<file path="config.mk">
export PLATFORM = ihp-sg13g2
export DESIGN_NAME = glenn_updown_stepgen
export DESIGN_NICKNAME = d
export VERILOG_FILES = /design/src/rtl/glenn_updown_stepgen.sv
export SDC_FILE = /design/constraint.sdc
export NUM_CORES = 1
export LEC_CHECK = 0
export BUFFER_PORTS_ARGS = -buffer_cell sg13g2_buf_2
export CORE_AREA = 25 25 169 172
export CTS_BUF_LIST = sg13g2_buf_16
export CTS_CLUSTER_SIZE = 6
export DETAILED_ROUTE_END_ITERATION = 7
export DIE_AREA = 0 0 194 197
export GPL_TIMING_DRIVEN = 1
export SLEW_MARGIN = 25
export SYNTH_ARGS = -nofsm -noshare
export SYNTH_HDL_FRONTEND = slang
export SYNTH_SLANG_ARGS = --single-unit
</file>
<file path="constraint.sdc">
create_clock -name in_Clk -period 4.4 [get_ports in_Clk]
set_input_delay 0.88 -clock in_Clk [delete_from_list [all_inputs] [get_ports in_Clk]]
set_output_delay 0.88 -clock in_Clk [all_outputs]
set_load 0.05 [all_outputs]
</file>
<file path="src/rtl/glenn_updown_stepgen.sv">
// glenn_updown_stepgen: paced step/direction generator that walks a shadow position to a commanded target
module glenn_updown_stepgen #(
    parameter int WIDTH = 8,
    parameter int DIV_W = 16
) (
    input  logic             in_Clk,
    input  logic             in_Reset_n,
    input  logic             in_Start,
    input  logic [WIDTH-1:0] in_Target,
    input  logic [DIV_W-1:0] in_Period,
    input  logic             in_Abort,
    output logic             out_Step,
    output logic             out_UporDown,
    output logic             out_Busy,
    output logic             out_Done,
    output logic [WIDTH-1:0] out_Position
);
    typedef enum logic [1:0] {IDLE, RUN, DONE} state_t;
    state_t state_q, state_d;
    logic [WIDTH-1:0] tgt_q, tgt_d, pos_q, pos_d;
    logic [DIV_W-1:0] per_q, per_d, div_q, div_d;
    logic step_q, step_d, dir_q, dir_d, busy_q, busy_d, done_q, done_d;
    always_comb begin
        state_d = state_q;
        tgt_d = tgt_q;
        per_d = per_q;
        div_d = div_q;
        pos_d = pos_q;
        dir_d = dir_q;
        busy_d = busy_q;
        step_d = 1'b0;
        done_d = state_q == DONE;
        case (state_q)
            IDLE: if (in_Start) begin
                tgt_d = in_Target;
                per_d = in_Period == '0 ? DIV_W'(1) : in_Period;
                div_d = '0;
                state_d = in_Target != pos_q ? RUN : DONE;
                busy_d = in_Target != pos_q;
                dir_d = in_Target != pos_q ? in_Target > pos_q : dir_q;
            end
            RUN: if (in_Abort) begin
                state_d = DONE;
                busy_d = 1'b0;
            end else if (div_q == per_q - DIV_W'(1)) begin
                div_d = '0;
                step_d = 1'b1;
                // clamp at both rails to mirror the downstream saturating counter
                pos_d = dir_q ? (pos_q == {WIDTH{1'b1}} ? pos_q : pos_q + 1'b1)
                              : (pos_q == '0 ? pos_q : pos_q - 1'b1);
                state_d = pos_d == tgt_q ? DONE : RUN;
                busy_d = pos_d != tgt_q;
            end else begin
                div_d = div_q + 1'b1;
            end
            DONE: state_d = IDLE;
            default: state_d = IDLE;
        endcase
    end
    always_ff @(posedge in_Clk) begin
        if (!in_Reset_n) begin
            state_q <= IDLE;
            tgt_q <= '0;
            per_q <= '0;
            div_q <= '0;
            pos_q <= '0;
            dir_q <= 1'b0;
            busy_q <= 1'b0;
            step_q <= 1'b0;
            done_q <= 1'b0;
        end else begin
            state_q <= state_d;
            tgt_q <= tgt_d;
            per_q <= per_d;
            div_q <= div_d;
            pos_q <= pos_d;
            dir_q <= dir_d;
            busy_q <= busy_d;
            step_q <= step_d;
            done_q <= done_d;
        end
    end
    assign out_Step = step_q;
    assign out_UporDown = dir_q;
    assign out_Busy = busy_q;
    assign out_Done = done_q;
    assign out_Position = pos_q;
endmodule

</file>
Word level (Yosys, flattened, before mapping)

Cells that the tools add are included.

Output and inout port bits: 12
Register bits: 54
Logic and storage cells: 57

Order comparisons: 1
Reductions and logical operators: 11
$add $sub $neg: 4
Equal/unequal tests: 10
Mux-type cells: 19
Bitwise operators: 3

Operators with widths:

| kind                    | number |
|---|---|
| $mux W16                | 4 |
| $pmux W16 S2            | 1 |
| $mux W8                 | 3 |
| $add A16 B1 Y16 const B | 1 |
| $eq A16 B16 Y1          | 1 |
| $logic_not A16 Y1       | 1 |
| $ne A8 B8 Y1            | 2 |
| $sub A16 B1 Y16 const B | 1 |
| $reduce_and A3 Y1       | 4 |
| $mux W2                 | 5 |
| $add A8 B1 Y8 const B   | 1 |
| $eq A8 B8 Y1            | 1 |
| $eq A8 B8 Y1 const B    | 1 |
| $gt A8 B8 Y1            | 1 |
| $logic_not A8 Y1        | 1 |
| $sub A8 B1 Y8 const B   | 1 |
| $mux W1                 | 4 |
| $ne A2 B2 Y1 const B    | 2 |
| $pmux W2 S2             | 1 |
| $reduce_and A2 Y1       | 2 |
| $ne A3 B3 Y1 const B    | 1 |
| $not A1 Y1              | 3 |
| $reduce_or A3 Y1        | 1 |
| $eq A2 B1 Y1 const B    | 1 |
| 4 further kinds         | 4 |

Logic depth before layout (Yosys ltp)

Gate-level depths: netlist of run 1.

Depth in word-level cells: 8
Mapped depth: 10
Mapped depth without buffers: 7

Worst setup path after synthesis of run 1

Ideal clock, no wire load.

Path kind: input to register
Start point: in in_Abort
End point: reg div_q[15]
Setup slack: 2472 ps
Arrival: 1808 ps
Path buffers: 0
Stages: 7
Path through: nand2b_1 -> a21oi_1 -> nand3_1 -> nor3_1 -> nand4_1 -> xor2_1 -> nor2_2

Cells in the longest elaborated chain, start to end: 2

RTL lines:

| what                        | line | RTL |
|---|---|---|
| from (decl)                 | 11   | `input logic in_Abort,` |
| $ne A2 B2 Y1 (no line)      | --   |  |
| $reduce_and A3 Y1 (no line) | --   |  |
| to (signal assigned)        | 75   | `div_q <= div_d;` |
| to (decl)                   | 21   | `logic [DIV_W-1:0] per_q, per_d, div_q, div_d;` |

No other way between the ends.
A chain may end at the register's enable or synchronous reset.

Worst setup path after layout of run 1

Start point: reg per_q[1]
End point: reg div_q[8]

Cells in the longest elaborated chain, start to end: 5

RTL lines:

| what                   | line | RTL |
|---|---|---|
| from (decl)            | 21   |  |
| from (signal assigned) | 74   | `per_q <= per_d;` |
| $sub A16 B1 Y16        | 45   | `end else if (div_q == per_q - DIV_W'(1)) begin` |
| $eq A16 B16 Y1         | 45   |  |
| $mux W16               | 45   |  |
| $mux W16               | 42   | `RUN: if (in_Abort) begin` |
| $pmux W16 S2           | 33   | `case (state_q)` |

No other way between the ends. The select of a mux whose other input is x is not followed.

==> flow_summary.yaml, run 1 <==
run_status:
  outcome: "complete, no violations"
synthesis:
  synthDominantAreaCellType: "dfrbpq_1"
  synth_area_per_cell_um2: 14.4
  ys_warn_count: 1
  distinct_cell_type_count_after_synthesis: 32
  synth_top_cell_area_share_pct: 37.4
  synth_top_flop_cell: "dfrbpq_1"
  synthCells: 490
  synthTopCellsByArea: "dfrbpq_1, a21oi_1, xor2_1"
  synth_seq_area_share_pct: 37.4
  syn-cell-area_um2: 7070
  synth_seq_cells: 54
final_layout:
  layout_common_cells: "dfrbpq_1, tiehi, nand2_1"
  share_of_final_layout_standard_cells_stronger_than_drive_strength_1_pct: 10.3
  stdcell_area_um2: 8050
  multi_input_comb_area_um2: 3910
  fillers: 1325
  synthToLayoutAreaGrowth_pct: 13.9
  layout.area.seq_um2: 2650
  finalNetCount: 610
  n_antenna_cell: 0
clocking:
  h-tree-depth: 3
  cts_root_cell: "buf_16"
  cts_post_setup_buffers_inserted: 0
  max-clock-path-buffers: 2
  cts-resized-gates: 0
  clk_latency_worst_skew_pair_ps: 170
  post_cts_hold_buffer_count: 0
  tritoncts_num_sinks: 54
  cts_inserted_buffers: 9
  worst_setup_hold_path_clk_slew_ps: 20
  cts_tree: "done"
die:
  nWellTaps: 0
  core_um2: 20600
  site_rows: 38
  floorplan.die_area_um2: 38200
  ios: 40
  die_height_um: 197
  initial_utilization_pct: 34.3
  fp.dieW_um: 194
global_routing:
  grt_use_total_pct: 5.06
  antenna_found_initial: 0
  first_pass_grt_wire_length_um: 22600
  grt_pass1_vias: 3567
  globalRoute.totalOverflow: 0
  grt_max_degree: 9
sta:
  max-slew-margin-rel_pct: 78.7
  fin_skew_ps: 3.96
  post-route-min-period_ps: 2300
  max_fanout_violation_count: 0
  final_hold_viol_count: 0
  finalMaxSlewViolations: 0
  fin_tns_setup_ps: 0
  setup_viol: 0
  timing.fmax_mhz: 434
  fin_crit_sh_pct: 52.3
  rsz0062_at_grt: "false"
  slew_worst_pin_ps: 534
drt:
  drc: 0
  detail-route-antenna-nets: 0
  via_count: 3526
  drtPass1Iterations: 4
  drt-initial-drc-count: 153
  vias_per_cell: 6.06
  routed_wire_length_per_instance_um: 24.0
  wl_um: 14000
worst_setup_path:
  timing.setup.critical_path_class: "reg -> reg"
  critical_path_arrival_ps: 2340
  worst_ep_required_time_ps: 4440
  crit_path_max_fanout: 8
  cp-start-kind: "register"
  critPathCaptureType: "register"
place:
  finalWeightedCongestion: 0.485
  count_of_buffers_from_port_buffering: 39
  dpl-instance-area_um2: 7630
  hpwlAfterDp_um: 11200
pwr:
  power.combinational.fraction_pct: 10.1
  cellInternalPower_w: 0.00104
  net-switching-power_w: 0.000227
  sequentialPowerShare_pct: 55.3
  highest_ir_drop_seen_on_vdd_uv: 3130
  switching_fraction_pct: 17.9
  power_density_of_the_placed_cells_nw_per_um2: 158
  power.share.clock_pct: 34.7
  p_leak_nw: 816
min_path:
  timing.hold.worst.class: "reg -> reg"
run:
  drv.max_cap_violation_count: 0
[per-stage QoR]
| step | std cells | power [W] | setup WS, ps | utilization (%) | hold WS [ps] |
|---|---|---|---|---|---|
| 2_1_floorplan | 543 | 0.000805 | 2470 | - | 270 |
| 4_1_cts | 582 | 0.00128 | 2130 | 39.1 | 296 |
| 6_report | 582 | 0.00127 | 2100 | 39.1 | 295 |
| 3_5_place_dp | 571 | 0.000833 | 2050 | 37.0 | 291 |
| 5_1_grt | 582 | 0.00131 | 1960 | 39.1 | 313 |
| 3_3_place_gp | 571 | 0.000829 | 2150 | 37.0 | 290 |
[sequential cells by signal, indices dropped and copies added, names as in the netlist, 2 cells and up]
name,count
div_q,16
out_Position,8
per_q,16
state_q,2
tgt_q,8
[path summary, 6_finish.rpt]
kind | startpoint | end | slack (ps) | cells past startpoint
worst max-delay path | per_q[1] | div_q[8] | 2100 | 10
worst min-delay path | state_q[1] | out_Done | 290 | 2
worst max register to register | per_q[1] | div_q[8] | 2100 | 10
worst min register to register | state_q[1] | out_Done | 290 | 2
[cell families after synthesis]
family / after synthesis / share of synthesized area [%]
compound gates: 76 / 10.8
xor+xnor: 37 / 7.60
buf+inv: 62 / 7.19
flops: 54 / 37.4
mux: 15 / 3.85
other cells: 1 / 0.103
simple gates: 245 / 33.1
[metal layers]
metal / track usage (%) / vias to the layer above / routed length, um
Metal4: 0 / 0 / 257
Metal1: - / 1862 / -
Metal3: 7.88 / 63 / 5880
Metal2: 12.8 / 1601 / 7830
Metal5: 0 / - / 0
[power groups by stage]
stage	Combinational (W)	Clock, W	Sequential (W)
3_3_place_gp	0.000123	0	0.000707
6_report	0.000128	0.000440	0.000702
5_1_grt	0.000142	0.000467	0.000704
4_1_cts	0.000127	0.000451	0.000702
3_5_place_dp	0.000126	0	0.000707
2_1_floorplan	0.000102	0	0.000703
[critical path, cell delays in order (launching register included)]
cell,delay (ps)
dfrbpq_1,230
nor4_2,230
buf_1,190
nand4_1,200
mux2_1,180
a22oi_1,170
nand4_1,250
a22oi_1,190
buf_1,210
buf_1,250
nor2_1,80
[cell usage after synthesis (6+ instances only)]
cell	instances
nand2_1	43
nor2_2	10
mux2_1	15
o21ai_1	15
nand2b_1	33
a21oi_1	42
and2_1	10
nor2b_1	17
nand4_1	19
inv_1	20
nor4_1	15
nand3b_1	9
a21o_1	8
nor2_1	26
dfrbpq_1	54
nor3_1	17
nand3_1	16
buf_1	37
xnor2_1	15
or3_1	7
xor2_1	22
or4_1	6
a221oi_1	6
[layout make-up]
cell class                 instances  area share, %
clock buffer                       9           5.07
clock inverter                     2          0.135
inverter                          20           1.35
multi-input combinational        373           48.5
sequential                        54           32.9
tie                               54           4.87
timing repair buffer              70           7.19
(Power assumes the default switching activity.)
==> run 2, diff against run 1 <==
ABC_AREA = 1   (was not set)
CORE_AREA = 25 25 159 162   (was 25 25 169 172)
DIE_AREA = 0 0 184 187   (was 0 0 194 197)
clock period = 2.4 ns   (was 4.4 ns; I/O delays follow)
==> run 2 against run 1 <==
Net effect: total power up 89%; sequential share of layout area up 3.0 points; sequential cell count unchanged; global-route usage fell by 0.26 points; non-clock buffer count shrank 3; critical path depth rose by 7; die area fell by 10%; clock power grew 86%; largest cell class unchanged.
==> flow_summary.yaml, run 2 <==
drt:
  via_count: 3156
  routed_wire_length_per_instance_um: 20.5
  vias_per_cell: 5.45
  metal3WireLength_um: 5500
  drtPass1Iterations: 4
  metal4_wirelength_um: 219
  drt-initial-drc-count: 197
  drc: 0
  detail-route-antenna-nets: 0
  wl_metal2_um: 6120
  wl_um: 11800
sta:
  fin_skew_ps: 8.49
  finalMaxSlewViolations: 0
  setup_viol: 0
  slew_worst_pin_ps: 273
  rsz0062_at_grt: "false"
  fin_crit_sh_pct: 89.2
  max-slew-margin-rel_pct: 89.1
  fin_tns_setup_ps: 0
  timing.fmax_mhz: 467
  final_hold_viol_count: 0
  post-route-min-period_ps: 2140
  max_fanout_violation_count: 0
  setup_ws_ps: 259
final_layout:
  synthToLayoutAreaGrowth_pct: 19.9
  share_of_final_layout_standard_cells_stronger_than_drive_strength_1_pct: 12.4
  biggest_regs: "div_q (16), per_q (16)"
  layout_common_cells: "nand2_1, nor2_1, tiehi"
  finalNetCount: 607
  n_antenna_cell: 0
  stdcell_area_um2: 7390
  layout_commonest_cell: "nand2_1"
global_routing:
  first_pass_grt_wire_length_um: 19100
  antenna_found_initial: 0
  grt_max_degree: 9
  fraction_of_metal2_tracks_used_by_global_routing_pct: 11.5
  metal4_usage_pct: 0
  most_used_layer_global_route: "Metal2"
  grt_use_total_pct: 4.80
  grt_pass1_vias: 3244
  globalRoute.totalOverflow: 0
  grt.metal3_usage_pct: 8.09
worst_setup_path:
  critical_path_arrival_ps: 2190
  timing.setup.critical_path_class: "reg -> reg"
  worst_ep_required_time_ps: 2450
  cp-start-kind: "register"
  critPathCaptureType: "register"
  crit_path_max_fanout: 7
clocking:
  h-tree-depth: 3
  clk_latency_worst_skew_pair_ps: 170
  cts_root_cell: "buf_16"
  tritoncts_num_sinks: 54
  worst_setup_hold_path_clk_slew_ps: 20
  post_cts_hold_buffer_count: 0
  cts_tree: "done"
  cts_inserted_buffers: 9
  max-clock-path-buffers: 2
synthesis:
  syn-cell-area_um2: 6170
  combinational_family_with_the_most_area_after_synthesis: "simple AND/OR/NAND/NOR gates"
  synth_top_cell_area_share_pct: 42.9
  synth-simple-area-share_pct: 30.3
  post_synthesis_mux_area_share_pct: 0
  synth_compound_area_share_pct: 13.1
  ys_warn_count: 1
  ys_top_cells_by_count: "nand2_1, nor2_1, dfrbpq_1"
  synth_seq_cells: 54
  synth_seq_area_share_pct: 42.9
  distinct_cell_type_count_after_synthesis: 28
  synthDominantAreaCellType: "dfrbpq_1"
  synth_area_per_cell_um2: 13.3
  yosysMostFrequentCell: "nand2_1"
  synth_top_flop_cell: "dfrbpq_1"
  synthTopCellsByArea: "dfrbpq_1, nand2_1, nor2_1"
  synth_xor_xnor_area_share_pct: 6.36
  synthCells: 463
die:
  die_height_um: 187
  site_rows: 35
  nWellTaps: 0
  ios: 40
  initial_utilization_pct: 34.9
  floorplan.die_area_um2: 34400
  core_um2: 17700
  fp.dieW_um: 184
run_status:
  outcome: "complete, no violations"
pwr:
  p_leak_nw: 668
  power_density_of_the_placed_cells_nw_per_um2: 325
  highest_ir_drop_seen_on_vdd_uv: 2750
min_path:
  timing.hold.worst.class: "reg -> reg"
place:
  dpl-instance-area_um2: 6890
  dpl_worst_slack_ps: 102
  finalWeightedCongestion: 0.524
  hpwlAfterDp_um: 9640
  count_of_buffers_from_port_buffering: 39
run:
  drv.max_cap_violation_count: 0
run 2: power breakdown:
group          total [W]  internal (W)  switching, W
logic           0.000276      0.000107      0.000169
clock network   0.000818      0.000548      0.000270
registers        0.00131       0.00129     0.0000246
total            0.00240       0.00194      0.000464
run 2: repair_timing:
action                                  in CTS  in global routing
endpoints found under the setup margin       0                 22
gates resized for setup                      0                  7
setup buffers                                0                  8
hold endpoints to repair                     0                  0
run 2: area by class of cell:
class / count / area, um^2
tie cells: 54 / 392
clock inverters: 2 / 10.9
inverters: 53 / 292
fillers: 1144 / 10300
repair buffers: 67 / 568
clock buffers: 9 / 408
multi-input cells: 340 / 3070
flip-flops and latches: 54 / 2650
run 2: cells by family (layout without fill, tap and decap cells):
family / after synthesis / after routing
AO/OA/AOI/OAI: 87 / 87
XOR/XNOR: 27 / 27
buffers and inverters: 68 / 131
flip-flops: 54 / 54
other: 1 / 54
AND/OR/NAND/NOR: 226 / 226
run 2: metrics by stage:
step                total power (W)  instances  hold WS (ps)  util [%]
global route                0.00249        579           336      41.9
floorplan                   0.00151        516           275         -
global placement            0.00158        560           301      39.1
finish                      0.00240        579           310      41.9
CTS                         0.00242        571           309      41.4
detailed placement          0.00159        560           300      39.1
run 2: critical path, stage by stage, from the launching register on:
cell      delay (ps)
dfrbpq_1         240
nor2_1           140
nand3_1          180
nand2b_1         170
nor3_1           240
a21oi_1          190
nand2_1           60
nand2_1          110
xnor2_1          120
nand2_1           80
nor2_1            70
nand2_1           80
nand2_1           50
nand2_1           60
nand2_1           40
nand3_1          110
nand2_1           60
nor2_1            40
run 2: worst paths after layout:
path,startpoint,end,slack (ps),cells past startpoint
worst max-delay path,out_Position[1],out_Busy,260,17
worst min-delay path,div_q[14],div_q[14],310,2
worst max register to register,out_Position[1],out_Busy,260,17
worst min register to register,div_q[14],div_q[14],310,2
run 2: per-layer routing:
metal / vias up / share of wire (%)
Metal5: - / 0.017
Metal3: 48 / 46
Metal4: 2 / 1.8
Metal1: 1711 / -
Metal2: 1395 / 52
==> run 3, diff against run 2 <==
CELL_PAD_IN_SITES_DETAIL_PLACEMENT = 0   (was not set)
CELL_PAD_IN_SITES_GLOBAL_PLACEMENT = 1   (was not set)
PLACE_DENSITY_LB_ADDON = 0.1   (was not set)
==> run 3 against run 2 <==
Net effect: setup slack got worse by 44 ps; wire length is 8.8% higher; clock power about the same; global-route usage grew 0.41 points; die area unchanged; clock skew is 7.0 ps lower; non-clock buffer count grew 10; highest routed layer is now Metal4; combinational power is 5% higher; sequential cell count is the same.
==> flow_summary.yaml, run 3 (synthesis results as in run 2) <==
drt:
  vias_per_cell: 5.24
  via_count: 3088
  metal3WireLength_um: 5650
  drc: 0
  wl_um: 12900
  wl_metal2_um: 7120
  detail-route-antenna-nets: 0
  metal4_wirelength_um: 115
  routed_wire_length_per_instance_um: 21.9
  drtPass1Iterations: 4
  drt-initial-drc-count: 130
  top_layer_used: "Metal4"
clocking:
  h-tree-depth: 3
  cts_tree: "done"
  max-clock-path-buffers: 2
  post_cts_hold_buffer_count: 0
  worst_setup_hold_path_clk_slew_ps: 20
  tritoncts_num_sinks: 54
  cts_root_cell: "buf_16"
  clk_latency_worst_skew_pair_ps: 160
  cts_inserted_buffers: 9
worst_setup_path:
  critical_path_launch_point: "per_q[1]"
  cp-start-kind: "register"
  critical_path_arrival_ps: 2230
  crit-reg2reg-launch: "per_q[1]"
  critPathCaptureType: "register"
  timing.setup.critical_path_class: "reg -> reg"
  worst_ep_required_time_ps: 2450
  crit_path_max_fanout: 8
die:
  die_height_um: 187
  floorplan.die_area_um2: 34400
  core_um2: 17700
  site_rows: 35
  fp.dieW_um: 184
  nWellTaps: 0
  ios: 40
  initial_utilization_pct: 34.9
sta:
  fin_crit_sh_pct: 91.0
  rsz0062_at_grt: "true"
  post-route-min-period_ps: 2190
  max-slew-margin-rel_pct: 87.8
  fin_skew_ps: 1.45
  final_hold_viol_count: 0
  finalMaxSlewViolations: 0
  max_fanout_violation_count: 0
  fin_tns_setup_ps: 0
  setup_ws_ps: 215
  setup_viol: 0
  slew_worst_pin_ps: 306
  timing.fmax_mhz: 458
final_layout:
  share_of_final_layout_standard_cells_stronger_than_drive_strength_1_pct: 14.3
  biggest_regs: "div_q (16), per_q (16)"
  layout_commonest_cell: "nand2_1"
  n_antenna_cell: 0
  finish.utilization_pct: 42.7
  synthToLayoutAreaGrowth_pct: 22.3
  finalNetCount: 617
  layout_common_cells: "nand2_1, tiehi, nor2_1"
place:
  count_of_buffers_from_port_buffering: 39
  finalWeightedCongestion: 0.483
  hpwlAfterDp_um: 10400
  dpl_worst_slack_ps: 13.6
global_routing:
  globalRoute.totalOverflow: 0
  grt_pass1_vias: 3113
  grt_max_degree: 9
  grt_use_total_pct: 5.21
  first_pass_grt_wire_length_um: 19900
  antenna_found_initial: 0
pwr:
  highest_ir_drop_seen_on_vdd_uv: 6050
  power_density_of_the_placed_cells_nw_per_um2: 320
  p_leak_nw: 656
run_status:
  outcome: "complete, no violations"
min_path:
  timing.hold.worst.class: "reg -> reg"
  min-delay-start: "per_q[14]"
run:
  drv.max_cap_violation_count: 0
-- run 3: cell type report --
| type | instances | area [um^2] |
|---|---|---|
| clock inverters | 2 | 10.9 |
| clock buffers | 9 | 408 |
| tie cells | 54 | 392 |
| repair buffers | 77 | 680 |
| inverters | 53 | 294 |
| fillers | 1149 | 10100 |
| multi-input cells | 340 | 3100 |
| flip-flops and latches | 54 | 2650 |
-- run 3: through the flow --
stage	instances	instance area, um^2	total power, W	hold slack, ps
global route	589	7540	0.00251	329
detailed placement	564	6930	0.00159	300
finish	589	7540	0.00242	302
floorplan	516	6550	0.00151	275
global placement	564	6930	0.00159	298
CTS	576	7360	0.00242	307
-- run 3: repair_timing --
item	in CTS	in global routing
setup buffers	1	13
pin swaps	1	12
setup endpoints to repair	5	19
resized for setup	0	19
-- run 3: critical path, stage by stage, from the launching register on --
cell and delay (ps):
dfrbpq_2 190, nor2_2 80, nand3_1 150, nor3_2 150
nand3_1 160, nor3_2 170, nand3_1 110, buf_4 110
nand2_1 40, nand2_1 60, xnor2_1 70, nor2b_1 110
nand3_1 170, nand2b_2 220, buf_8 120, o21ai_1 110
nor2b_2 40
-- run 3: power breakdown --
| part | switching, W | internal, W |
|---|---|---|
| registers | 0.0000238 | 0.00129 |
| clock network | 0.000268 | 0.000548 |
| logic | 0.000176 | 0.000113 |
| total | 0.000468 | 0.00195 |
-- run 3: layer usage --
layer	up-vias	track usage, %
Metal5	-	0
Metal4	0	0
Metal3	27	8.36
Metal2	1321	13.0
Metal1	1740	-
-- run 3: path summary, 6_finish.rpt --
| path | endpoint | slack, ps | depth (start not counted) |
|---|---|---|---|
| worst min register to register | per_q[14] | 300 | 2 |
| worst min-delay path | per_q[14] | 300 | 2 |
| worst max-delay path | out_Position[7] | 210 | 16 |
| worst max register to register | out_Position[7] | 210 | 16 |
